## src/rtl/mesh_wormhole_pkg.sv

```systemverilog
// Shared flit-type and arbiter-state encodings for the 2D mesh wormhole router.
// Combinational helpers only; no state and no handshake lives here.
// Imported by every arbiter and selector in the node.
package mesh_wormhole_pkg;

    localparam logic [1:0] FLIT_BODY      = 2'b00;
    localparam logic [1:0] FLIT_HEAD      = 2'b01;
    localparam logic [1:0] FLIT_TAIL      = 2'b10;
    localparam logic [1:0] FLIT_HEAD_TAIL = 2'b11;

    typedef enum logic {
        ARB_IDLE = 1'b0,
        ARB_BUSY = 1'b1
    } arb_state_t;

    // A head opens a path; a single-flit packet both opens and closes it.
    function automatic logic flit_is_head(input logic [1:0] id);
        return (id == FLIT_HEAD) || (id == FLIT_HEAD_TAIL);
    endfunction

    function automatic logic flit_is_tail(input logic [1:0] id);
        return (id == FLIT_TAIL) || (id == FLIT_HEAD_TAIL);
    endfunction

endpackage

```

## src/rtl/rr_prio_select.sv

```systemverilog
// Winner selection: first requester at or after rr_ptr (HOP_PRIO_EN: largest hop count, ties by rr order).
// Latency: purely combinational, zero cycles.
// Backpressure: none; the caller decides when the winner is used.
module rr_prio_select #(
    parameter int IN_N      = 5,
    parameter int HOP_CNT_W = 4
) (
    input  logic [IN_N-1:0]           req,
    input  logic [$clog2(IN_N)-1:0]   rr_ptr,
    input  logic [IN_N*HOP_CNT_W-1:0] hop_count,
    output logic [$clog2(IN_N)-1:0]   winner,
    output logic                      any_req
);

    localparam int PTR_W = $clog2(IN_N);

    int   idx;
    logic found;

`ifdef HOP_PRIO_EN
    logic [HOP_CNT_W-1:0] best_hop;

    // Scan in round-robin order; a strictly larger hop count displaces the
    // current pick, so equal hops keep the earliest one after rr_ptr.
    always_comb begin
        winner   = '0;
        found    = 1'b0;
        best_hop = '0;
        idx      = 0;
        for (int k = 0; k < IN_N; k++) begin
            idx = int'(rr_ptr) + k;
            if (idx >= IN_N) begin
                idx = idx - IN_N;
            end
            if (req[idx] && (!found || (hop_count[idx*HOP_CNT_W +: HOP_CNT_W] > best_hop))) begin
                found    = 1'b1;
                winner   = idx[PTR_W-1:0];
                best_hop = hop_count[idx*HOP_CNT_W +: HOP_CNT_W];
            end
        end
    end
`else
    logic unused_hop;
    assign unused_hop = ^hop_count;

    always_comb begin
        winner = '0;
        found  = 1'b0;
        idx    = 0;
        for (int k = 0; k < IN_N; k++) begin
            idx = int'(rr_ptr) + k;
            if (idx >= IN_N) begin
                idx = idx - IN_N;
            end
            if (req[idx] && !found) begin
                found  = 1'b1;
                winner = idx[PTR_W-1:0];
            end
        end
    end
`endif

    assign any_req = |req;

endmodule

```

## src/rtl/wormhole_out_chan_arbiter.sv

```systemverilog
// Per-output wormhole arbiter: locks one input to this output from head to tail (HOP_PRIO_EN biases by hop count).
// Latency: head in cycle n -> grant in n+1; tail in t -> next grant no earlier than t+2.
// Backpressure: out_vld_o drops while owner empty or downstream not ready; path, sel and grant held.
module wormhole_out_chan_arbiter
    import mesh_wormhole_pkg::*;
#(
    parameter int IN_N        = 5,
    parameter int OUT_M       = 5,
    parameter int FLIT_ID_W   = 2,
    parameter int HOP_CNT_W   = 4,
    parameter int OUT_CHAN_ID = 0
) (
    input  logic                            clk_i,
    input  logic                            rst_ni,
    input  logic [IN_N*$clog2(OUT_M)-1:0]   rtr_res_i,
    input  logic [IN_N-1:0]                 rtr_res_vld_i,
    input  logic [IN_N*HOP_CNT_W-1:0]       hop_count_i,
    input  logic [IN_N*FLIT_ID_W-1:0]       flit_id_i,
    input  logic [IN_N-1:0]                 data_vld_i,
    input  logic                            forward_node_rdy_i,
    output logic [$clog2(IN_N)-1:0]         sel_o,
    output logic                            out_vld_o,
    output logic [IN_N-1:0]                 chan_alloc_o
);

    localparam int                RES_W  = $clog2(OUT_M);
    localparam int                PTR_W  = $clog2(IN_N);
    localparam logic [RES_W-1:0]  OUT_ID = RES_W'(OUT_CHAN_ID);

    arb_state_t          state, state_nxt;
    logic [PTR_W-1:0]    owner, owner_nxt;
    logic [PTR_W-1:0]    rr_ptr, rr_ptr_nxt;
    logic [PTR_W-1:0]    winner;
    logic [IN_N-1:0]     grant, grant_nxt;
    logic [IN_N-1:0]     req;
    logic                any_req;
    logic                owner_vld;
    logic [FLIT_ID_W-1:0] owner_flit;

    always_comb begin
        req = '0;
        for (int i = 0; i < IN_N; i++) begin
            req[i] = data_vld_i[i] & rtr_res_vld_i[i]
                   & (rtr_res_i[i*RES_W +: RES_W] == OUT_ID)
                   & flit_is_head(flit_id_i[i*FLIT_ID_W +: FLIT_ID_W]);
        end
    end

    rr_prio_select #(
        .IN_N      (IN_N),
        .HOP_CNT_W (HOP_CNT_W)
    ) u_select (
        .req       (req),
        .rr_ptr    (rr_ptr),
        .hop_count (hop_count_i),
        .winner    (winner),
        .any_req   (any_req)
    );

    // Owner's head-of-queue view, muxed from the registered owner index.
    always_comb begin
        owner_vld  = 1'b0;
        owner_flit = '0;
        for (int i = 0; i < IN_N; i++) begin
            if (owner == PTR_W'(i)) begin
                owner_vld  = data_vld_i[i];
                owner_flit = flit_id_i[i*FLIT_ID_W +: FLIT_ID_W];
            end
        end
    end

    assign out_vld_o    = (state == ARB_BUSY) & owner_vld & forward_node_rdy_i;
    assign sel_o        = owner;
    assign chan_alloc_o = grant;

    always_comb begin
        state_nxt  = state;
        owner_nxt  = owner;
        rr_ptr_nxt = rr_ptr;
        grant_nxt  = grant;
        case (state)
            ARB_IDLE: begin
                if (any_req) begin
                    state_nxt         = ARB_BUSY;
                    owner_nxt         = winner;
                    grant_nxt         = '0;
                    grant_nxt[winner] = 1'b1;
                end
            end
            ARB_BUSY: begin
                // Any non-tail flit, including a stray head, just rides the open path.
                if (out_vld_o && flit_is_tail(owner_flit)) begin
                    state_nxt  = ARB_IDLE;
                    grant_nxt  = '0;
                    rr_ptr_nxt = (owner == PTR_W'(IN_N - 1)) ? '0 : owner + PTR_W'(1);
                end
            end
            default: begin
                state_nxt = ARB_IDLE;
                grant_nxt = '0;
            end
        endcase
    end

    always_ff @(posedge clk_i or negedge rst_ni) begin
        if (!rst_ni) begin
            state  <= ARB_IDLE;
            owner  <= '0;
            rr_ptr <= '0;
            grant  <= '0;
        end else begin
            state  <= state_nxt;
            owner  <= owner_nxt;
            rr_ptr <= rr_ptr_nxt;
            grant  <= grant_nxt;
        end
    end

    a_grant_onehot: assert property (@(posedge clk_i) disable iff (!rst_ni) $onehot0(chan_alloc_o));
    a_vld_has_grant: assert property (@(posedge clk_i) disable iff (!rst_ni) out_vld_o |-> (|chan_alloc_o));

endmodule

```

## config.mk

```make
export PLATFORM = ihp-sg13g2
export DESIGN_NAME = wormhole_out_chan_arbiter
export DESIGN_NICKNAME = d
export VERILOG_FILES = /design/src/rtl/mesh_wormhole_pkg.sv /design/src/rtl/rr_prio_select.sv /design/src/rtl/wormhole_out_chan_arbiter.sv
export SDC_FILE = /design/constraint.sdc
export NUM_CORES = 1
export LEC_CHECK = 0
export BUFFER_PORTS_ARGS = -buffer_cell sg13g2_buf_1
export CAP_MARGIN = 20
export CORE_MARGIN = 20
export CORE_UTILIZATION = 51
export CTS_CLUSTER_SIZE = 4
export DETAILED_ROUTE_END_ITERATION = 7
export GPL_TIMING_DRIVEN = 0
export HOLD_SLACK_MARGIN = 0.03
export PLACE_DENSITY = 0.82
export SLEW_MARGIN = 30
export SYNTH_ARGS = -nofsm -noshare
export SYNTH_HDL_FRONTEND = slang
export SYNTH_HIERARCHICAL = 1
export SYNTH_SLANG_ARGS = --single-unit
```

## constraint.sdc

```tcl
create_clock -name clk_i -period 2.9 [get_ports clk_i]
set_input_delay 0.87 -clock clk_i [delete_from_list [all_inputs] [get_ports clk_i]]
set_output_delay 0.87 -clock clk_i [all_outputs]
set_load 0.005 [all_outputs]
```

## ihp-sg13g2_excerpts/config.mk

```make
# From ihp-sg13g2/config.mk (excerpt)
# A value set with ?= is a default, which the design's own settings replace.
export DONT_USE_CELLS += \
sg13g2_lgcp_1 \
sg13g2_sighold \
sg13g2_slgcp_1 \
sg13g2_dfrbp_2
export MIN_ROUTING_LAYER    ?= Metal2
export MAX_ROUTING_LAYER    ?= Metal5
```

## ihp-sg13g2_excerpts/tech.lef

```lef
# From ihp-sg13g2/lef/sg13g2_tech.lef (excerpt)
LAYER Metal2
  TYPE ROUTING ;
  DIRECTION VERTICAL ;
  PITCH 0.48 ;
  WIDTH 0.20 ;
END Metal2
LAYER Metal3
  TYPE ROUTING ;
  DIRECTION HORIZONTAL ;
  PITCH 0.42 ;
  WIDTH 0.20 ;
END Metal3
LAYER Metal4
  TYPE ROUTING ;
  DIRECTION VERTICAL ;
  PITCH 0.48 ;
  WIDTH 0.20 ;
END Metal4
LAYER Metal5
  TYPE ROUTING ;
  DIRECTION HORIZONTAL ;
  PITCH 0.42 ;
  WIDTH 0.20 ;
END Metal5
# From ihp-sg13g2/lef/sg13g2_stdcell.lef (excerpt)
SITE CoreSite
  CLASS CORE ;
  SIZE 0.48 BY 3.78 ;
END CoreSite
```

## ihp-sg13g2_excerpts/setRC.tcl

```tcl
# From ihp-sg13g2/setRC.tcl (excerpt)
# kohm/um and pF/um, for estimates until the routed wires are extracted.
set_layer_rc -layer Metal2 -resistance 2.53519E-03 -capacitance 1.69121E-04
set_layer_rc -layer Metal3 -resistance 1.54329E-03 -capacitance 1.82832E-04
set_layer_rc -layer Metal4 -resistance 6.31424E-04 -capacitance 1.66454E-04
set_layer_rc -layer Metal5 -resistance 6.84051E-04 -capacitance 8.57431E-05
set_wire_rc -signal -resistance 2.07259E-03 -capacitance 1.73072E-04
set_wire_rc -clock -resistance 2.48603E-03 -capacitance 1.44812E-04
```

## ihp-sg13g2_excerpts/cells.lib

```liberty
/* Excerpt of the cell library that the flow read, with its values unchanged. Cells: for some kinds
   of gate, the type with the most total area after synthesis of run 1. Some cells of the worst
   setup path after layout of run 1 are included. Some of that path's arcs have their delay table,
   with only the index points near the path's slews and loads. Other cells, attributes and tables
   are omitted. */
/* ihp-sg13g2/lib/sg13g2_stdcell_typ_1p20V_25C.lib */
library (sg13g2_stdcell_typ_1p20V_25C) {
  delay_model : table_lookup;
  capacitive_load_unit (1,pf);
  leakage_power_unit : "1pW";
  time_unit : "1ns";
  voltage_unit : "1V";
  nom_temperature : 25;
  nom_voltage : 1.2;
  operating_conditions (sg13g2_stdcell_typ_1p20V_25C) {
    process : 1;
    temperature : 25;
    voltage : 1.2;
  }
  lu_table_template (TIMING_DELAY_7x7ds1) {
    variable_1 : input_net_transition;
    variable_2 : total_output_net_capacitance;
  }
  cell (sg13g2_a21oi_1) {
    area : 9.072;
    pin (Y) {
      direction : "output";
      function : "!((A1*A2)+B1)";
      timing () {
        related_pin : "A2";
        timing_sense : negative_unate;
        timing_type : combinational;
        cell_fall (TIMING_DELAY_7x7ds1) {
          index_1 ("0.0186, 0.0966, 0.174");
          index_2 ("0.001, 0.0234");
          values ( \
            "0.0437264, 0.138243", \
            "0.0725252, 0.175583", \
            "0.0914559, 0.207923" \
          );
        }
      }
    }
    pin (A1) {
      direction : "input";
      capacitance : 0.00301392;
    }
    pin (A2) {
      direction : "input";
      capacitance : 0.00304949;
    }
    pin (B1) {
      direction : "input";
      capacitance : 0.00287829;
    }
  }
  cell (sg13g2_buf_1) {
    area : 7.2576;
    pin (X) {
      direction : "output";
      function : "A";
      timing () {
        related_pin : "A";
        timing_sense : positive_unate;
        timing_type : combinational;
        cell_fall (TIMING_DELAY_7x7ds1) {
          index_1 ("0.0186, 0.0966, 0.174");
          index_2 ("0.001, 0.0234, 0.039");
          values ( \
            "0.0526983, 0.107891, 0.142774", \
            "0.0854813, 0.142136, 0.177085", \
            "0.105421, 0.163464, 0.198522" \
          );
        }
      }
    }
    pin (A) {
      direction : "input";
      capacitance : 0.00226339;
    }
  }
  cell (sg13g2_dfrbpq_1) {
    area : 48.9888;
    cell_leakage_power : 510.516;
    pin (Q) {
      direction : "output";
      function : "IQ";
    }
    pin (CLK) {
      direction : "input";
      capacitance : 0.00276968;
    }
    pin (D) {
      direction : "input";
      capacitance : 0.00141962;
    }
    pin (RESET_B) {
      direction : "input";
      capacitance : 0.00508666;
    }
    ff (IQ,IQN) {
      clear : "RESET_B'";
      clocked_on : "CLK";
      next_state : "D";
    }
  }
  cell (sg13g2_inv_1) {
    area : 5.4432;
    pin (Y) {
      direction : "output";
      function : "!(A)";
      timing () {
        related_pin : "A";
        timing_sense : negative_unate;
        timing_type : combinational;
        cell_fall (TIMING_DELAY_7x7ds1) {
          index_1 ("0.0186, 0.0966");
          index_2 ("0.001, 0.0234");
          values ( \
            "0.0198838, 0.0721482", \
            "0.0396842, 0.11785" \
          );
        }
      }
    }
    pin (A) {
      direction : "input";
      capacitance : 0.00286745;
    }
  }
  cell (sg13g2_mux2_1) {
    area : 18.144;
    cell_leakage_power : 246.339;
    pin (X) {
      direction : "output";
      function : "(!S*A0)+(S*A1)";
    }
    pin (A0) {
      direction : "input";
      capacitance : 0.00278055;
    }
    pin (A1) {
      direction : "input";
      capacitance : 0.00288461;
    }
    pin (S) {
      direction : "input";
      capacitance : 0.00505031;
    }
  }
  cell (sg13g2_mux2_2) {
    area : 19.9584;
    pin (X) {
      direction : "output";
      function : "(!S*A0)+(S*A1)";
      timing () {
        related_pin : "A1";
        timing_sense : positive_unate;
        timing_type : combinational;
        cell_fall (TIMING_DELAY_7x7ds1) {
          index_1 ("0.0186, 0.0966, 0.174");
          index_2 ("0.001, 0.0468");
          values ( \
            "0.117097, 0.20561", \
            "0.1503, 0.239162", \
            "0.178017, 0.268907" \
          );
        }
      }
    }
    pin (A0) {
      direction : "input";
      capacitance : 0.00277208;
    }
    pin (A1) {
      direction : "input";
      capacitance : 0.00287527;
    }
    pin (S) {
      direction : "input";
      capacitance : 0.00504218;
    }
  }
  cell (sg13g2_nand2_1) {
    area : 7.2576;
    cell_leakage_power : 81.2456;
    pin (Y) {
      direction : "output";
      function : "!(A*B)";
    }
    pin (A) {
      direction : "input";
      capacitance : 0.00288593;
    }
    pin (B) {
      direction : "input";
      capacitance : 0.00297812;
    }
  }
  cell (sg13g2_nand2b_1) {
    area : 9.072;
    pin (Y) {
      direction : "output";
      function : "!(!A_N*B)";
      timing () {
        related_pin : "A_N";
        timing_sense : positive_unate;
        timing_type : combinational;
        cell_fall (TIMING_DELAY_7x7ds1) {
          index_1 ("0.0186, 0.0966");
          index_2 ("0.001, 0.0234");
          values ( \
            "0.0626503, 0.158686", \
            "0.0948581, 0.191487" \
          );
        }
      }
    }
    pin (A_N) {
      direction : "input";
      capacitance : 0.00224218;
    }
    pin (B) {
      direction : "input";
      capacitance : 0.00302537;
    }
  }
  cell (sg13g2_nor3_1) {
    area : 9.072;
    pin (Y) {
      direction : "output";
      function : "!(A+B+C)";
      timing () {
        related_pin : "A";
        timing_sense : negative_unate;
        timing_type : combinational;
        cell_rise (TIMING_DELAY_7x7ds1) {
          index_1 ("0.0186, 0.0966, 0.174");
          index_2 ("0.001, 0.0234");
          values ( \
            "0.0767666, 0.275602", \
            "0.10234, 0.302984", \
            "0.117871, 0.324683" \
          );
        }
      }
    }
    pin (A) {
      direction : "input";
      capacitance : 0.00301098;
    }
    pin (B) {
      direction : "input";
      capacitance : 0.00302226;
    }
    pin (C) {
      direction : "input";
      capacitance : 0.00289876;
    }
  }
  cell (sg13g2_o21ai_1) {
    area : 9.072;
    cell_leakage_power : 126.64;
    pin (Y) {
      direction : "output";
      function : "!((A1+A2)*B1)";
    }
    pin (A1) {
      direction : "input";
      capacitance : 0.00337155;
    }
    pin (A2) {
      direction : "input";
      capacitance : 0.0033406;
    }
    pin (B1) {
      direction : "input";
      capacitance : 0.00320963;
    }
  }
  cell (sg13g2_or3_1) {
    area : 12.7008;
    pin (X) {
      direction : "output";
      function : "(A+B+C)";
      timing () {
        related_pin : "B";
        timing_sense : positive_unate;
        timing_type : combinational;
        cell_rise (TIMING_DELAY_7x7ds1) {
          index_1 ("0.0966, 0.174");
          index_2 ("0.001, 0.0234");
          values ( \
            "0.100845, 0.168181", \
            "0.126526, 0.195142" \
          );
        }
      }
    }
    pin (A) {
      direction : "input";
      capacitance : 0.00259423;
    }
    pin (B) {
      direction : "input";
      capacitance : 0.00252763;
    }
    pin (C) {
      direction : "input";
      capacitance : 0.00240308;
    }
  }
}
```

=== Word level (Yosys, flattened, before mapping) ===
Index checks and enable logic that the tools add are counted.
Widths: inputs -> output; s select.

* Bitwise operators: 18
* Reductions and logical operators: 26
* $add $sub $neg: 10
* $lt $le $gt $ge: 12
* Equal/unequal tests: 18
* Multiplexer cells: 48

{| class="wikitable"
|+ Operators with widths
! cell !! number
|-
| $lt 32x5->1 const B || 5
|-
| $mux 32 || 5
|-
| $ge 32x4->1 const B || 4
|-
| $sub 32x4->32 const B || 4
|-
| $mux 1 || 22
|-
| $logic_not 3->1 || 6
|-
| $mux 3 || 6
|-
| $and 1x1->1 || 17
|-
| $bmux 1 s3 || 5
|-
| $eq 2x2->1 const B || 7
|-
| $eq 2x1->1 const B || 5
|-
| $mux 2 || 5
|-
| $mux 5 || 2
|-
| $pmux 5 s2 || 1
|-
| $add 3x2->4 const B || 2
|-
| $eq 3x2->1 const B || 2
|-
| $logic_and 1x1->1 || 6
|-
| $logic_or 1x1->1 || 6
|-
| $reduce_and 2->1 || 3
|-
| $reduce_or 5->1 || 1
|-
| $add 3x1->4 const B || 1
|-
| $add 3x3->4 const B || 1
|-
| $logic_not 1->1 || 4
|-
| $lt 3x4->1 const B || 1
|-
| 11 further kinds || 11
|}

* Word-level logic and storage cells: 136
* Register bits: 12
* Output and inout bits: 9
* Input port bits: 58

=== Depth between registers and ports, before layout ===
Gate-level depths: netlist of run 1.

* Word-level depth: 25
* Depth in mapped cells: 14
* Mapped depth without buffers: 12

=== Hierarchy ===
Netlist of run 1, hierarchy kept.

{| class="wikitable"
|+ By module, submodules not included
! module !! area an instance (sq um) !! cells an instance !! sequential area each (sq um) !! times used
|-
| wormhole_out_chan_arbiter || 1398.9 || 85 || 587.9 || 1
|-
| rr_prio_select || 1237.3 || 105 || 0.0 || 1
|}

=== Worst setup path before layout of run 1 ===
OpenSTA, ideal clock, no wires.

* Kind: input to register
* Start point: input rtr_res_i[8]
* End point: register grant[2], in the netlist chan_alloc_o[2]
* Data required time: 2.782 ns
* Setup time: 0.118 ns
* Arrival time: 2.586 ns
* Stages: 13
* Path slack: 0.196 ns
* Path buffers: 1
* Path through: nand2b_1 -> nor4_1 -> inv_1 -> mux2_2 -> a221oi_1 -> buf_4 -> a21oi_1 -> a221oi_1 -> or3_1 -> inv_1 -> nor3_1 -> and2_1 -> mux2_1

* Cells in the longest elaborated chain, start to end: 25
* Elaborated cells on any way between the ends: 45
* Those cells by class: order compare (2); eq/ne (1); mux (28); bitwise (2); reduce/logical (12)

{| class="wikitable"
|+ RTL lines
! element !! RTL line !! RTL
|-
| start, declared || wormhole_out_chan_arbiter.sv:15 || <nowiki>input logic [IN_N*$clog2(OUT_M)-1:0] rtr_res_i,</nowiki>
|-
| $logic_not 3->1 * || wormhole_out_chan_arbiter.sv:44 || <nowiki>& (rtr_res_i[i*RES_W +: RES_W] == OUT_ID)</nowiki>
|-
| $and 1x1->1 * || wormhole_out_chan_arbiter.sv:44 ||
|-
| $and 1x1->1 * || wormhole_out_chan_arbiter.sv:45 || <nowiki>& flit_is_head(flit_id_i[i*FLIT_ID_W +: FLIT_ID_W]);</nowiki>
|-
| net req[2] || wormhole_out_chan_arbiter.sv:35 || <nowiki>logic [IN_N-1:0] req;</nowiki>
|-
| $bmux 1 s3 || rr_prio_select.sv:55 || <nowiki>if (req[idx] && !found) begin</nowiki>
|-
| $mux 1 (not written as such) (2 in a row) || rr_prio_select.sv:55 ||
|-
| $mux 1 || rr_prio_select.sv:55 ||
|-
| $logic_not 1->1 || rr_prio_select.sv:55 ||
|-
| [10 not listed] || - ||
|-
| $mux 3 * || rr_prio_select.sv:55 ||
|-
| net winner[1] || wormhole_out_chan_arbiter.sv:33 || <nowiki>logic [PTR_W-1:0] winner;</nowiki>
|-
| $lt 3x4->1 (not written as such) or $ge 3x1->1 (tied branches) || wormhole_out_chan_arbiter.sv:87 || <nowiki>grant_nxt[winner] = 1'b1;</nowiki>
|-
| $logic_and 1x1->1 (not written as such) || wormhole_out_chan_arbiter.sv:87 ||
|-
| $mux 1 (not written as such) || wormhole_out_chan_arbiter.sv:87 ||
|-
| $demux 1 s3 * || wormhole_out_chan_arbiter.sv:87 ||
|-
| $mux 5 * || wormhole_out_chan_arbiter.sv:83 || <nowiki>if (any_req) begin</nowiki>
|-
| $pmux 5 s2 * || wormhole_out_chan_arbiter.sv:81 || <nowiki>case (state)</nowiki>
|-
| end signal, assigned || wormhole_out_chan_arbiter.sv:115 || <nowiki>grant <= grant_nxt;</nowiki>
|-
| end, declared || wormhole_out_chan_arbiter.sv:34 || <nowiki>logic [IN_N-1:0] grant, grant_nxt;</nowiki>
|}

Mark *: on every way through the listed nets, which the timed path passes. The rest lies on a longest branch. The select of a mux whose other input is x is not followed.
A chain may end at the register's enable or synchronous reset.

=== Worst setup path in the final report of run 1 ===
* Start point: input rtr_res_i[14]
* End point: register grant[2], in the netlist chan_alloc_o[2]

Same word-level chain as after synthesis.

=== Use of the excerpt's cells after synthesis of run 1 ===
{| class="wikitable"
|+ Cells by type
! library cell !! number !! total area (sq um)
|-
| dfrbpq_1 || 12 || 587.9
|-
| mux2_1 || 15 || 272.2
|-
| nand2_1 || 21 || 152.4
|-
| o21ai_1 || 15 || 136.1
|-
| nand2b_1 || 10 || 90.7
|-
| a21oi_1 || 9 || 81.6
|-
| mux2_2 || 3 || 59.9
|-
| inv_1 || 10 || 54.4
|-
| nor3_1 || 6 || 54.4
|-
| or3_1 || 1 || 12.7
|-
| buf_1 || 1 || 7.3
|-
| types not in the excerpt (26) || 87 || 1126.6
|-
| total || 190 || 2636.2
|}

=== Slew, load and delay along the final worst setup path of run 1 ===
With extracted wires. A load is pins plus wire; the timer also models wire resistance, so a delay can differ from the table's value at that load.

* Kind: input to register
* Arrival at the input port: 0.8700 ns

{| class="wikitable"
|+ Arcs
! library cell !! pins !! edge in and out !! wire delay to the input (ns) !! slew at the input (ns) !! fanout !! output load (pF) !! cell delay (ns) !! output arrival (ns)
|-
| buf_1 || A -> X || fall -> fall || 0.0000 || 0.0001 || 1 || 0.0035 || 0.0510 || 0.9210
|-
| nand2b_1 || A_N -> Y || fall -> fall || 0.0000 || 0.0203 || 1 || 0.0075 || 0.0911 || 1.0122
|-
| nor4_2 || A -> Y || fall -> rise || 0.0001 || 0.0561 || 5 || 0.0282 || 0.2866 || 1.2989
|-
| inv_2 || A -> Y || rise -> fall || 0.0008 || 0.2858 || 4 || 0.0211 || 0.1107 || 1.4104
|-
| mux2_2 || A1 -> X || fall -> fall || 0.0004 || 0.0844 || 1 || 0.0071 || 0.1569 || 1.5677
|-
| a221oi_1 || B1 -> Y || fall -> rise || 0.0001 || 0.0437 || 1 || 0.0072 || 0.1599 || 1.7277
|-
| buf_4 || A -> X || rise -> rise || 0.0001 || 0.1576 || 3 || 0.0122 || 0.1453 || 1.8732
|-
| buf_1 || A -> X || rise -> rise || 0.0001 || 0.0358 || 8 || 0.0344 || 0.1534 || 2.0266
|-
| a21oi_1 || A2 -> Y || rise -> fall || 0.0002 || 0.1456 || 1 || 0.0033 || 0.0958 || 2.1226
|-
| a221oi_1 || A2 -> Y || fall -> rise || 0.0000 || 0.0669 || 1 || 0.0044 || 0.1674 || 2.2900
|-
| or3_1 || B -> X || rise -> rise || 0.0000 || 0.1232 || 4 || 0.0198 || 0.1663 || 2.4564
|-
| inv_1 || A -> Y || rise -> fall || 0.0004 || 0.0892 || 2 || 0.0076 || 0.0600 || 2.5167
|-
| nor3_1 || A -> Y || fall -> rise || 0.0000 || 0.0413 || 2 || 0.0067 || 0.1350 || 2.6517
|-
| and2_1 || B -> X || rise -> rise || 0.0000 || 0.1407 || 1 || 0.0056 || 0.1282 || 2.7800
|-
| mux2_1 || A1 -> X || rise -> rise || 0.0001 || 0.0378 || 1 || 0.0042 || 0.0928 || 2.8728
|}

* Arrival time: 2.8728 ns
* Data required time: 2.9533 ns
* Path slack: 0.0805 ns

==> impl_metrics.csv, run 1 <==
group,metric,value,unit
yosys,avgSynthCellArea,13.88,um^2
clock_tree,numCtsBuffers,3,
run_status,outcome,"complete, no violations",
sta,slew_viol_final,0,
placement,post-dp-hpwl,5116,um
pwr,powerDensity,326.4,mW/mm^2
hold_path,min_path_type,"flip-flop to flip-flop",
sta,drv_fanout,0,
clock_tree,hold_buffers,0,
floorplanning,tapCellCount,0,
placement,gp_congestion,0.6155,
cells_and_area,area_delta_synth_final,21.61,%
floorplanning,chipWidth,111.9,um
route,ant_nets,0,
cells_and_area,final-seq-area,587.9,um^2
floorplanning,ios,67,
worst_setup_path,startpoint_type,"input pin",
cells_and_area,diodes,0,
floorplanning,row_count,18,
placement,place_inst,250,
yosys,synthesis.nets,248,
worst_setup_path,crit_slowest_cell,"nor4_2",
route,viasPerCell,6.282,
sta,fin_skew,2.560,ps
placement,port-buffer-count,46,
cells_and_area,final_common_cell,"buf_1",
sta,finalSetupViolCount,0,
sta,fin_crit_sh,97.22,%
clock_tree,cts_tree,"built",
route,vias,1627,
global_routing,grt_antenna_before_repair,0,
route,drt_iter0_drc,178,
global_routing,grt.overflow.total,0,
cells_and_area,post-route-util,65.88,%
cells_and_area,instances_no_fill,259,
yosys,synthDistinctLibCells,37,
worst_setup_path,path_cells,"buf_1 > nand2b_1 > nor4_2 > inv_2 > mux2_2 > a221oi_1 > buf_4 > buf_1 > a21oi_1 > a221oi_1 > or3_1 > inv_1 > nor3_1 > and2_1 > mux2_1",
placement,post-place-ws,-373.1,ps
clock_tree,htreeDepth,1,
worst_setup_path,worst-path-max-fanout,8,
clock_tree,clkTransAtPathRegs,40,ps
cells_and_area,n_fill_cell,261,
global_routing,grt_pass1_wl,9597,um
yosys,yosysSeqAreaShare,22.30,%
sta,slew_headroom,88.41,%
global_routing,grt_usage,6.795,%
floorplanning,die_area,0.01252,mm^2
yosys,syn_inst,190,
sta,setup_ws,80.50,ps
worst_setup_path,rrSetupSlack,740,ps
route,drc,0,
global_routing,grt_pass1_vias,1582,
sta,finalHoldViolCount,0,
worst_setup_path,crit_path_end_kind,"flip-flop",
floorplanning,core_area,0.004866,mm^2
pwr,p_leak,121.2,nW
floorplanning,die_h,111.9,um
yosys,synth_area,0.002636,mm^2
route,wl_per_cell,24.00,um
worst_setup_path,max_stage_delay,290,ps
pwr,vdd_drop_max,3.536,mV
pwr,total_power,1.046,mW
route,routed_wl,6216,um
sta,worst_slew_pin_slew,290.7,ps
floorplanning,initial_core_util,54.18,%
clock_tree,insertion_delay,170,ps
sta,setup_tns,0,ps
clock_tree,cts_root_buf,"buf_4",
worst_setup_path,worstSetupPathType,"input pin to flip-flop",
yosys,yosys_warnings,4,
sta,fin_crit,2819,ps
clock_tree,clkSinkCount,12,
sta,max_clock_freq,354.7,MHz
route,drtPass1Iterations,4,
cells_and_area,drive_gt1_share,12.36,%
cells_and_area,final_cell_mix,"66 x buf_1, 21 x nand2_1, 15 x mux2_1, 15 x o21ai_1, 12 x dfrbpq_1",
yosys,synth-seq-cells,12,
cells_and_area,nets,319,
worst_setup_path,cp.required,2950,ps
cells_and_area,multi_input_area,0.001771,mm^2
global_routing,grt_max_degree,9,
clock_tree,ctsLongestPathBuffers,2,
worst_setup_path,arrival,2870,ps
flow_run,drv_cap,0,
[repair_timing]
action,CTS,global route
hold endpoints to repair,0,0
pin swaps,0,2
gates resized for setup,3,3
setup buffers,0,6
endpoints found under the setup margin,5,5
[metal layers]
layer   up-vias  routed length (um)  track usage, %
Metal1      833                   -               -
Metal4        0                 296               0
Metal2      728                2993           16.84
Metal3       66                2927           11.10
Metal5        -                   0               0
[path summary, 6_finish.rpt]
check                      cells past startpoint                   startpoint                     endpoint
min in group asynchronous                      2                       rst_ni  chan_alloc_o[3]$_DFFE_PN0P_
hold / removal                                 1  chan_alloc_o[0]$_DFFE_PN0P_  chan_alloc_o[0]$_DFFE_PN0P_
hold reg to reg                                1  chan_alloc_o[0]$_DFFE_PN0P_  chan_alloc_o[0]$_DFFE_PN0P_
setup reg to reg                              14        rr_ptr[2]$_DFFE_PN0P_  chan_alloc_o[2]$_DFFE_PN0P_
max in group asynchronous                      2                       rst_ni         sel_o[2]$_DFFE_PN0P_
setup / recovery                              15                rtr_res_i[14]  chan_alloc_o[2]$_DFFE_PN0P_
[state kept, by name, indices dropped and copies added (netlist names)]
register	count
chan_alloc_o	5
rr_ptr	3
sel_o	3
state	1
[layout make-up]
type	count	area share, %
Buffer	11	7.640
Clock buffer	3	1.358
Inverter	13	2.434
Multi-Input combinational cell	154	55.23
Sequential cell	12	18.34
Timing Repair Buffer	66	15.00
[worst max-delay path: cells and delay by family]
family | cells | cell delay [ps]
AO/OA/AOI/OAI | 3 | 430
buffers and inverters | 5 | 520
multiplexers | 2 | 250
AND/OR/NAND/NOR | 5 | 810
[where the power goes]
| part | total [mW] | internal, mW | switching (mW) |
|---|---|---|---|
| Clock | 0.0708 | 0.0380 | 0.0327 |
| Sequential | 0.338 | 0.301 | 0.0369 |
| Combinational | 0.638 | 0.334 | 0.304 |
| Total | 1.05 | 0.672 | 0.374 |
[cells in the mapped netlist]
master     n  area share, %
buf_1      1           0.28
a221oi_1   3            1.7
and4_2     1           0.62
buf_2      1           0.34
and2_1    10            3.4
mux2_1    15             10
nor3_2     1           0.62
mux2_2     3            2.3
inv_2      3           0.83
inv_1     10            2.1
nand3_1    7            2.4
buf_16     2            3.4
nor3_1     6            2.1
nand3b_1   5            2.4
or3_1      1           0.48
xor2_1     1           0.55
buf_4      3            1.7
a21oi_2    2            1.1
o21ai_1   15            5.2
a21oi_1    9            3.1
nor2_2     1           0.41
a22oi_1    4            1.6
a21o_1     4            1.9
nand2b_1  10            3.4
dfrbpq_1  12             22
or3_2      1           0.55
nor2_1     8            2.2
nor4_2     1           0.83
and4_1     1           0.55
xnor2_1    1           0.55
nand4_1    6            2.5
nor4_1    10            4.1
nor2b_1    4            1.4
buf_8      4            3.6
or4_1      1           0.55
nand2_1   21            5.8
mux4_1     2            2.9
[cells by family (layout without fill, tap and decap cells)]
group / Yosys count / count (layout) / share of synthesized area [%]
AND/OR/NAND/NOR: 95 / 95 / 34.34
AO/OA/AOI/OAI: 37 / 37 / 14.59
buffers and inverters: 24 / 93 / 12.18
multiplexers: 20 / 20 / 15.49
flip-flops: 12 / 12 / 22.30
XOR/XNOR: 2 / 2 / 1.101
[through the flow]
stage | hold WS [ps] | area [um^2]
floorplan | 306.7 | 2636
global placement | 306.1 | 2970
detailed placement | 310.6 | 3072
CTS | 322.0 | 3148
global route | 328.8 | 3206
finish | 317.3 | 3206
No activity file was read; power rests on OpenSTA's default activity.
==> inputs of run 2 (changes only) <==
- CELL_PAD_IN_SITES_DETAIL_PLACEMENT: default -> 1
- CELL_PAD_IN_SITES_GLOBAL_PLACEMENT: default -> 2
- CORE_UTILIZATION: 51 -> 30
- PLACE_DENSITY: 0.82 -> default
- PLACE_DENSITY_LB_ADDON: default -> 0.1
==> impl_metrics.csv, run 2 (synthesis gave the netlist of run 1 again) <==
group,metric,value,unit
run_status,outcome,"complete, no violations",
worst_setup_path,max_stage_delay,160,ps
sta,finalHoldViolCount,0,
worst_setup_path,cp_common_cell,"buf_2",
route,drt_iter0_drc,102,
worst_setup_path,worstSetupPathType,"input pin to flip-flop",
floorplanning,die_area,0.01789,mm^2
route,ant_nets,0,
worst_setup_path,arrival,2750,ps
placement,post-dp-hpwl,6078,um
cells_and_area,drive_gt1_share,12.45,%
worst_setup_path,rrSetupSlack,770,ps
sta,fin_skew,1.634,ps
clock_tree,numCtsBuffers,3,
clock_tree,htreeDepth,1,
global_routing,grt_pass1_wl,11440,um
cells_and_area,final_common_cell,"buf_1",
clock_tree,ctsLongestPathBuffers,2,
worst_setup_path,critPathBufInv,6,
hold_path,whs_endpoint,"chan_alloc_o[1]$_DFFE_PN0P_",
sta,slew_viol_final,0,
clock_tree,clkTransAtPathRegs,40,ps
clock_tree,clkSinkCount,12,
placement,post-place-ws,-566.3,ps
pwr,p_comb_share,61.5,%
worst_setup_path,path_cells,"buf_1 > nand2b_1 > nor4_1 > buf_2 > buf_2 > mux2_2 > nor3_1 > a221oi_1 > buf_4 > buf_2 > a21oi_1 > a221oi_1 > or3_1 > inv_1 > nor3_1 > and2_1 > mux2_1",
clock_tree,hold_buffers,0,
worst_setup_path,cp.required,2960,ps
flow_run,drv_cap,0,
floorplanning,chipWidth,133.7,um
placement,port-buffer-count,46,
worst_setup_path,crit_path_end_kind,"flip-flop",
global_routing,grt_usage,5.619,%
route,viasPerCell,6.101,
pwr,swShare,36.44,%
hold_path,worstHoldPathCells,1,
route,vias,1568,
route,wl_per_cell,27.80,um
cells_and_area,n_fill_cell,643,
hold_path,min_path_type,"flip-flop to flip-flop",
sta,drv_fanout,0,
global_routing,grt.overflow.total,0,
route,routed_wl,7145,um
cells_and_area,post-route-util,37.78,%
cells_and_area,largest_reg_flops,5,
sta,max_clock_freq,371.2,MHz
pwr,p_sw,386.7,uW
floorplanning,ios,67,
pwr,vdd_drop_max,2.518,mV
sta,slew_headroom,88.76,%
sta,rsz0062_at_grt,"false",
cells_and_area,design_area,0.003192,mm^2
sta,fin_crit_sh,92.90,%
floorplanning,core_area,0.008448,mm^2
route,wl_metal2,3599,um
worst_setup_path,startpoint,"rtr_res_i[11]",
worst_setup_path,path_delay_family,"simple AND/OR/NAND/NOR gates",
pwr,clkPwrFrac,6.7,%
sta,setup_tns,0,ps
placement,gp_congestion,0.5841,
worst_setup_path,worst-path-max-fanout,8,
worst_setup_path,worst-r2r-cell-count,13,
placement,place_inst,250,
sta,fin_crit,2694,ps
sta,worst_slew_pin_slew,281.8,ps
pwr,p_int,674.2,uW
pwr,p_leak,319.2,nW
pwr,total_power,1.061,mW
floorplanning,tapCellCount,0,
sta,finalSetupViolCount,0,
hold_path,hp-start,"chan_alloc_o[1]$_DFFE_PN0P_",
clock_tree,cts_tree,"built",
route,drtPass1Iterations,4,
cells_and_area,diodes,0,
worst_setup_path,regToRegStartpoint,"rr_ptr[2]$_DFFE_PN0P_",
global_routing,grt_max_degree,9,
clock_tree,insertion_delay,170,ps
worst_setup_path,startpoint_type,"input pin",
sta,fin_hold_ws,318.6,ps
floorplanning,row_count,24,
route,wl_metal4,46,um
floorplanning,initial_core_util,31.21,%
sta,setup_ws,205.8,ps
clock_tree,cts_root_buf,"buf_4",
placement,placed_area,0.003072,mm^2
cells_and_area,final_cell_mix,"63 x buf_1, 21 x nand2_1, 15 x mux2_1, 15 x o21ai_1, 12 x dfrbpq_1",
floorplanning,die_h,133.7,um
pwr,powerDensity,332.5,mW/mm^2
route,wl_metal3,3499,um
worst_setup_path,crit_slowest_cell,"a221oi_1",
global_routing,grt_pass1_vias,1746,
cells_and_area,nets,317,
cells_and_area,area_delta_synth_final,21.06,%
route,drc,0,
pwr,p_seq_share,31.9,%
worst_setup_path,timing.rr.end,"chan_alloc_o[2]$_DFFE_PN0P_",
global_routing,grt_antenna_before_repair,0,
cells_and_area,instances_no_fill,257,
run 2: cell types whose count changed in the layout (fill, tap and decap cells not counted):
cell   previous run  this run
buf_1            66        63
buf_2             2         3
inv_1             9        10
inv_2             4         3
run 2: metal layers:
layer   part of all wire [%]  up-vias  track usage, %
Metal5                     0        -               0
Metal4                  0.64        0               0
Metal3                    49       12           9.467
Metal2                    50      724           13.50
Metal1                     -      832               -
run 2: layout make-up:
cell class	instances	area, um^2	area share (%)
Buffer	11	244.9	7.675
Inverter	13	76.20	2.388
Multi-Input combinational cell	154	1771	55.49
Clock buffer	3	43.55	1.364
Timing Repair Buffer	64	468.1	14.67
Sequential cell	12	587.9	18.42
run 2: worst max-delay path by stage:
stage	end	slack (ps)	depth (start not counted)
3_5_place_dp	chan_alloc_o[3]$_DFFE_PN0P_	-570	15
2_1_floorplan	chan_alloc_o[2]$_DFFE_PN0P_	200	13
5_1_grt	chan_alloc_o[2]$_DFFE_PN0P_	40	17
6_report	chan_alloc_o[2]$_DFFE_PN0P_	210	17
3_3_place_gp	chan_alloc_o[3]$_DFFE_PN0P_	-340	14
4_1_cts	chan_alloc_o[2]$_DFFE_PN0P_	60	17
run 2: power groups by stage:
stage          clock network [mW]  registers, mW  logic [mW]
5_1_grt                    0.0782          0.346       0.715
3_5_place_dp                    0          0.343       0.651
3_3_place_gp                    0          0.350       0.603
4_1_cts                    0.0738          0.340       0.654
6_report                   0.0708          0.338       0.652
2_1_floorplan                   0          0.339       0.482
run 2: worst reg2reg max path, delay by kind of cell, from the launching register on:
family                 cells  stage delay (ps)
muxes                      2              290
buffers and inverters      5              680
DFF                        1              240
and+or+nand+nor            5              750
AOI/OAI and AO/OA          1               70
run 2: repair_timing:
| action | in CTS | in global routing |
|---|---|---|
| endpoints found under the setup margin | 8 | 5 |
| hold endpoints to repair | 0 | 0 |
| pin swaps | 2 | 0 |
| setup buffers | 4 | 0 |
| cloned | 0 | 0 |
| resized for setup | 4 | 2 |
==> inputs of run 3 (changes only) <==
- BUFFER_PORTS_ARGS: -buffer_cell sg13g2_buf_1 -> -buffer_cell sg13g2_buf_4
==> impl_metrics.csv, run 3 (synthesis gave the netlist of run 1 again) <==
group,metric,value,unit
run_status,outcome,"complete, no violations",
clock_tree,cts_tree,"built",
sta,slew_viol_final,0,
floorplanning,chipWidth,133.7,um
worst_setup_path,worstSetupPathType,"input pin to flip-flop",
clock_tree,cts_root_buf,"buf_4",
clock_tree,hold_buffers,0,
placement,place_inst,250,
worst_setup_path,cp_common_cell,"buf_2",
floorplanning,row_count,24,
worst_setup_path,path_delay_family,"simple AND/OR/NAND/NOR gates",
route,viasPerCell,6.189,
cells_and_area,post-route-util,42.38,%
worst_setup_path,path_cells,"buf_4 > nand2b_1 > nor4_1 > buf_2 > buf_2 > mux2_2 > nor3_1 > a221oi_1 > buf_4 > buf_2 > a21oi_1 > a221oi_1 > or3_1 > inv_1 > nor3_1 > and2_1 > mux2_1",
global_routing,grt.overflow.total,0,
global_routing,grt_pass1_wl,11630,um
floorplanning,die_area,0.01789,mm^2
worst_setup_path,crit_slowest_cell,"a221oi_1",
pwr,clkPwrFrac,6.6,%
sta,finalHoldViolCount,0,
cells_and_area,nets,324,
cells_and_area,final_cell_mix,"52 x buf_4, 22 x buf_1, 21 x nand2_1",
route,vias,1634,
floorplanning,initial_core_util,31.21,%
pwr,vdd_drop_max,2.217,mV
sta,rsz0062_at_grt,"false",
cells_and_area,instances_no_fill,264,
sta,fin_crit_sh,92.90,%
worst_setup_path,crit_cells,17,
worst_setup_path,cp-endpoint,"chan_alloc_o[2]$_DFFE_PN0P_",
worst_setup_path,crit_path_end_kind,"flip-flop",
flow_run,drv_cap,0,
global_routing,grt_antenna_before_repair,0,
cells_and_area,area_delta_synth_final,35.79,%
floorplanning,core_area,0.008448,mm^2
worst_setup_path,startpoint_type,"input pin",
global_routing,grt_pass1_vias,1759,
clock_tree,insertion_delay,170,ps
worst_setup_path,max_stage_delay,160,ps
cells_and_area,final_common_cell,"buf_4",
clock_tree,htreeDepth,1,
route,ant_nets,0,
global_routing,grt_max_degree,9,
pwr,swShare,35.08,%
clock_tree,clkSinkCount,12,
worst_setup_path,worst-path-max-fanout,8,
sta,max_clock_freq,371.2,MHz
clock_tree,clkTransAtPathRegs,40,ps
sta,drv_fanout,0,
placement,port-buffer-count,46,
cells_and_area,drive_gt1_share,30.30,%
worst_setup_path,worst-r2r-cell-count,13,
cells_and_area,n_fill_cell,630,
hold_path,min_path_type,"flip-flop to flip-flop",
pwr,powerDensity,308.9,mW/mm^2
placement,post-place-ws,-542.1,ps
sta,fin_skew,0.7655,ps
worst_setup_path,regToRegStartpoint,"rr_ptr[2]$_DFFE_PN0P_",
sta,finalSetupViolCount,0,
worst_setup_path,startpoint,"rtr_res_i[11]",
route,drt_iter0_drc,82,
route,drc,0,
clock_tree,numCtsBuffers,3,
pwr,p_comb_share,62.7,%
worst_setup_path,rrSetupSlack,800,ps
sta,slew_headroom,87.88,%
route,drtPass1Iterations,4,
sta,fin_crit,2694,ps
floorplanning,die_h,133.7,um
clock_tree,ctsLongestPathBuffers,2,
cells_and_area,largest_reg_flops,5,
pwr,p_int,717.5,uW
placement,post-dp-hpwl,6121,um
worst_setup_path,cp.required,2960,ps
route,routed_wl,7477,um
route,wl_per_cell,28.32,um
worst_setup_path,critPathBufInv,6,
pwr,p_leak,303.6,nW
pwr,p_seq_share,30.7,%
cells_and_area,diodes,0,
floorplanning,tapCellCount,0,
sta,worst_slew_pin_slew,303.9,ps
sta,setup_ws,205.8,ps
placement,gp_congestion,0.5812,
worst_setup_path,timing.rr.end,"chan_alloc_o[2]$_DFFE_PN0P_",
worst_setup_path,arrival,2750,ps
pwr,total_power,1.106,mW
floorplanning,ios,67,
sta,fin_hold_ws,322.9,ps
global_routing,grt_usage,5.717,%
pwr,p_sw,387.8,uW
[run 3: routing by layer]
| metal | track usage (%) | share of wire, % | wire length, um |
|---|---|---|---|
| Metal3 | 9.646 | 48 | 3597 |
| Metal2 | 13.72 | 51 | 3780 |
| Metal5 | 0 | 0.15 | 11 |
| Metal4 | 0 | 1.2 | 88 |
[run 3: what timing repair did]
action / CTS / global route
resized for setup: 4 / 2
hold endpoints to repair: 0 / 0
pin swaps: 1 / 3
gates cloned: 0 / 0
setup buffers: 3 / 8
setup endpoints to repair: 8 / 6
[run 3: final cells by class]
class / instances / area [um^2] / area share [%]
multi-input cells: 154 / 1771 / 49.47
repair buffers: 71 / 856.4 / 23.92
flip-flops and latches: 12 / 587.9 / 16.42
plain buffers: 11 / 244.9 / 6.842
inverters: 13 / 76.20 / 2.129
clock buffers: 3 / 43.55 / 1.216
[run 3: stage by stage]
stage,TNS (ps),area [um^2]
after CTS,0,3514
after detailed placement,-3225,3406
after global placement,-1723,3304
after global routing,0,3580
after floorplan,0,2636
final,0,3580
[run 3: worst min-delay path by stage]
| stage | from | endpoint | slack (ps) | depth (start not counted) |
|---|---|---|---|---|
| 6_report | chan_alloc_o[1]$_DFFE_PN0P_ | chan_alloc_o[1]$_DFFE_PN0P_ | 320 | 1 |
| 5_1_grt | chan_alloc_o[0]$_DFFE_PN0P_ | chan_alloc_o[0]$_DFFE_PN0P_ | 330 | 1 |
| 4_1_cts | chan_alloc_o[0]$_DFFE_PN0P_ | chan_alloc_o[0]$_DFFE_PN0P_ | 330 | 1 |
| 3_5_place_dp | chan_alloc_o[4]$_DFFE_PN0P_ | chan_alloc_o[4]$_DFFE_PN0P_ | 310 | 1 |
| 3_3_place_gp | chan_alloc_o[0]$_DFFE_PN0P_ | chan_alloc_o[0]$_DFFE_PN0P_ | 310 | 1 |
| 2_1_floorplan | chan_alloc_o[0]$_DFFE_PN0P_ | chan_alloc_o[0]$_DFFE_PN0P_ | 310 | 1 |
[run 3: power by group through the flow]
stage,logic (mW),registers [mW],clock network [mW]
after global placement,0.642,0.352,0
after floorplan,0.482,0.339,0
after global routing,0.760,0.346,0.0794
after CTS,0.688,0.342,0.0737
after detailed placement,0.685,0.344,0
final,0.694,0.339,0.0727
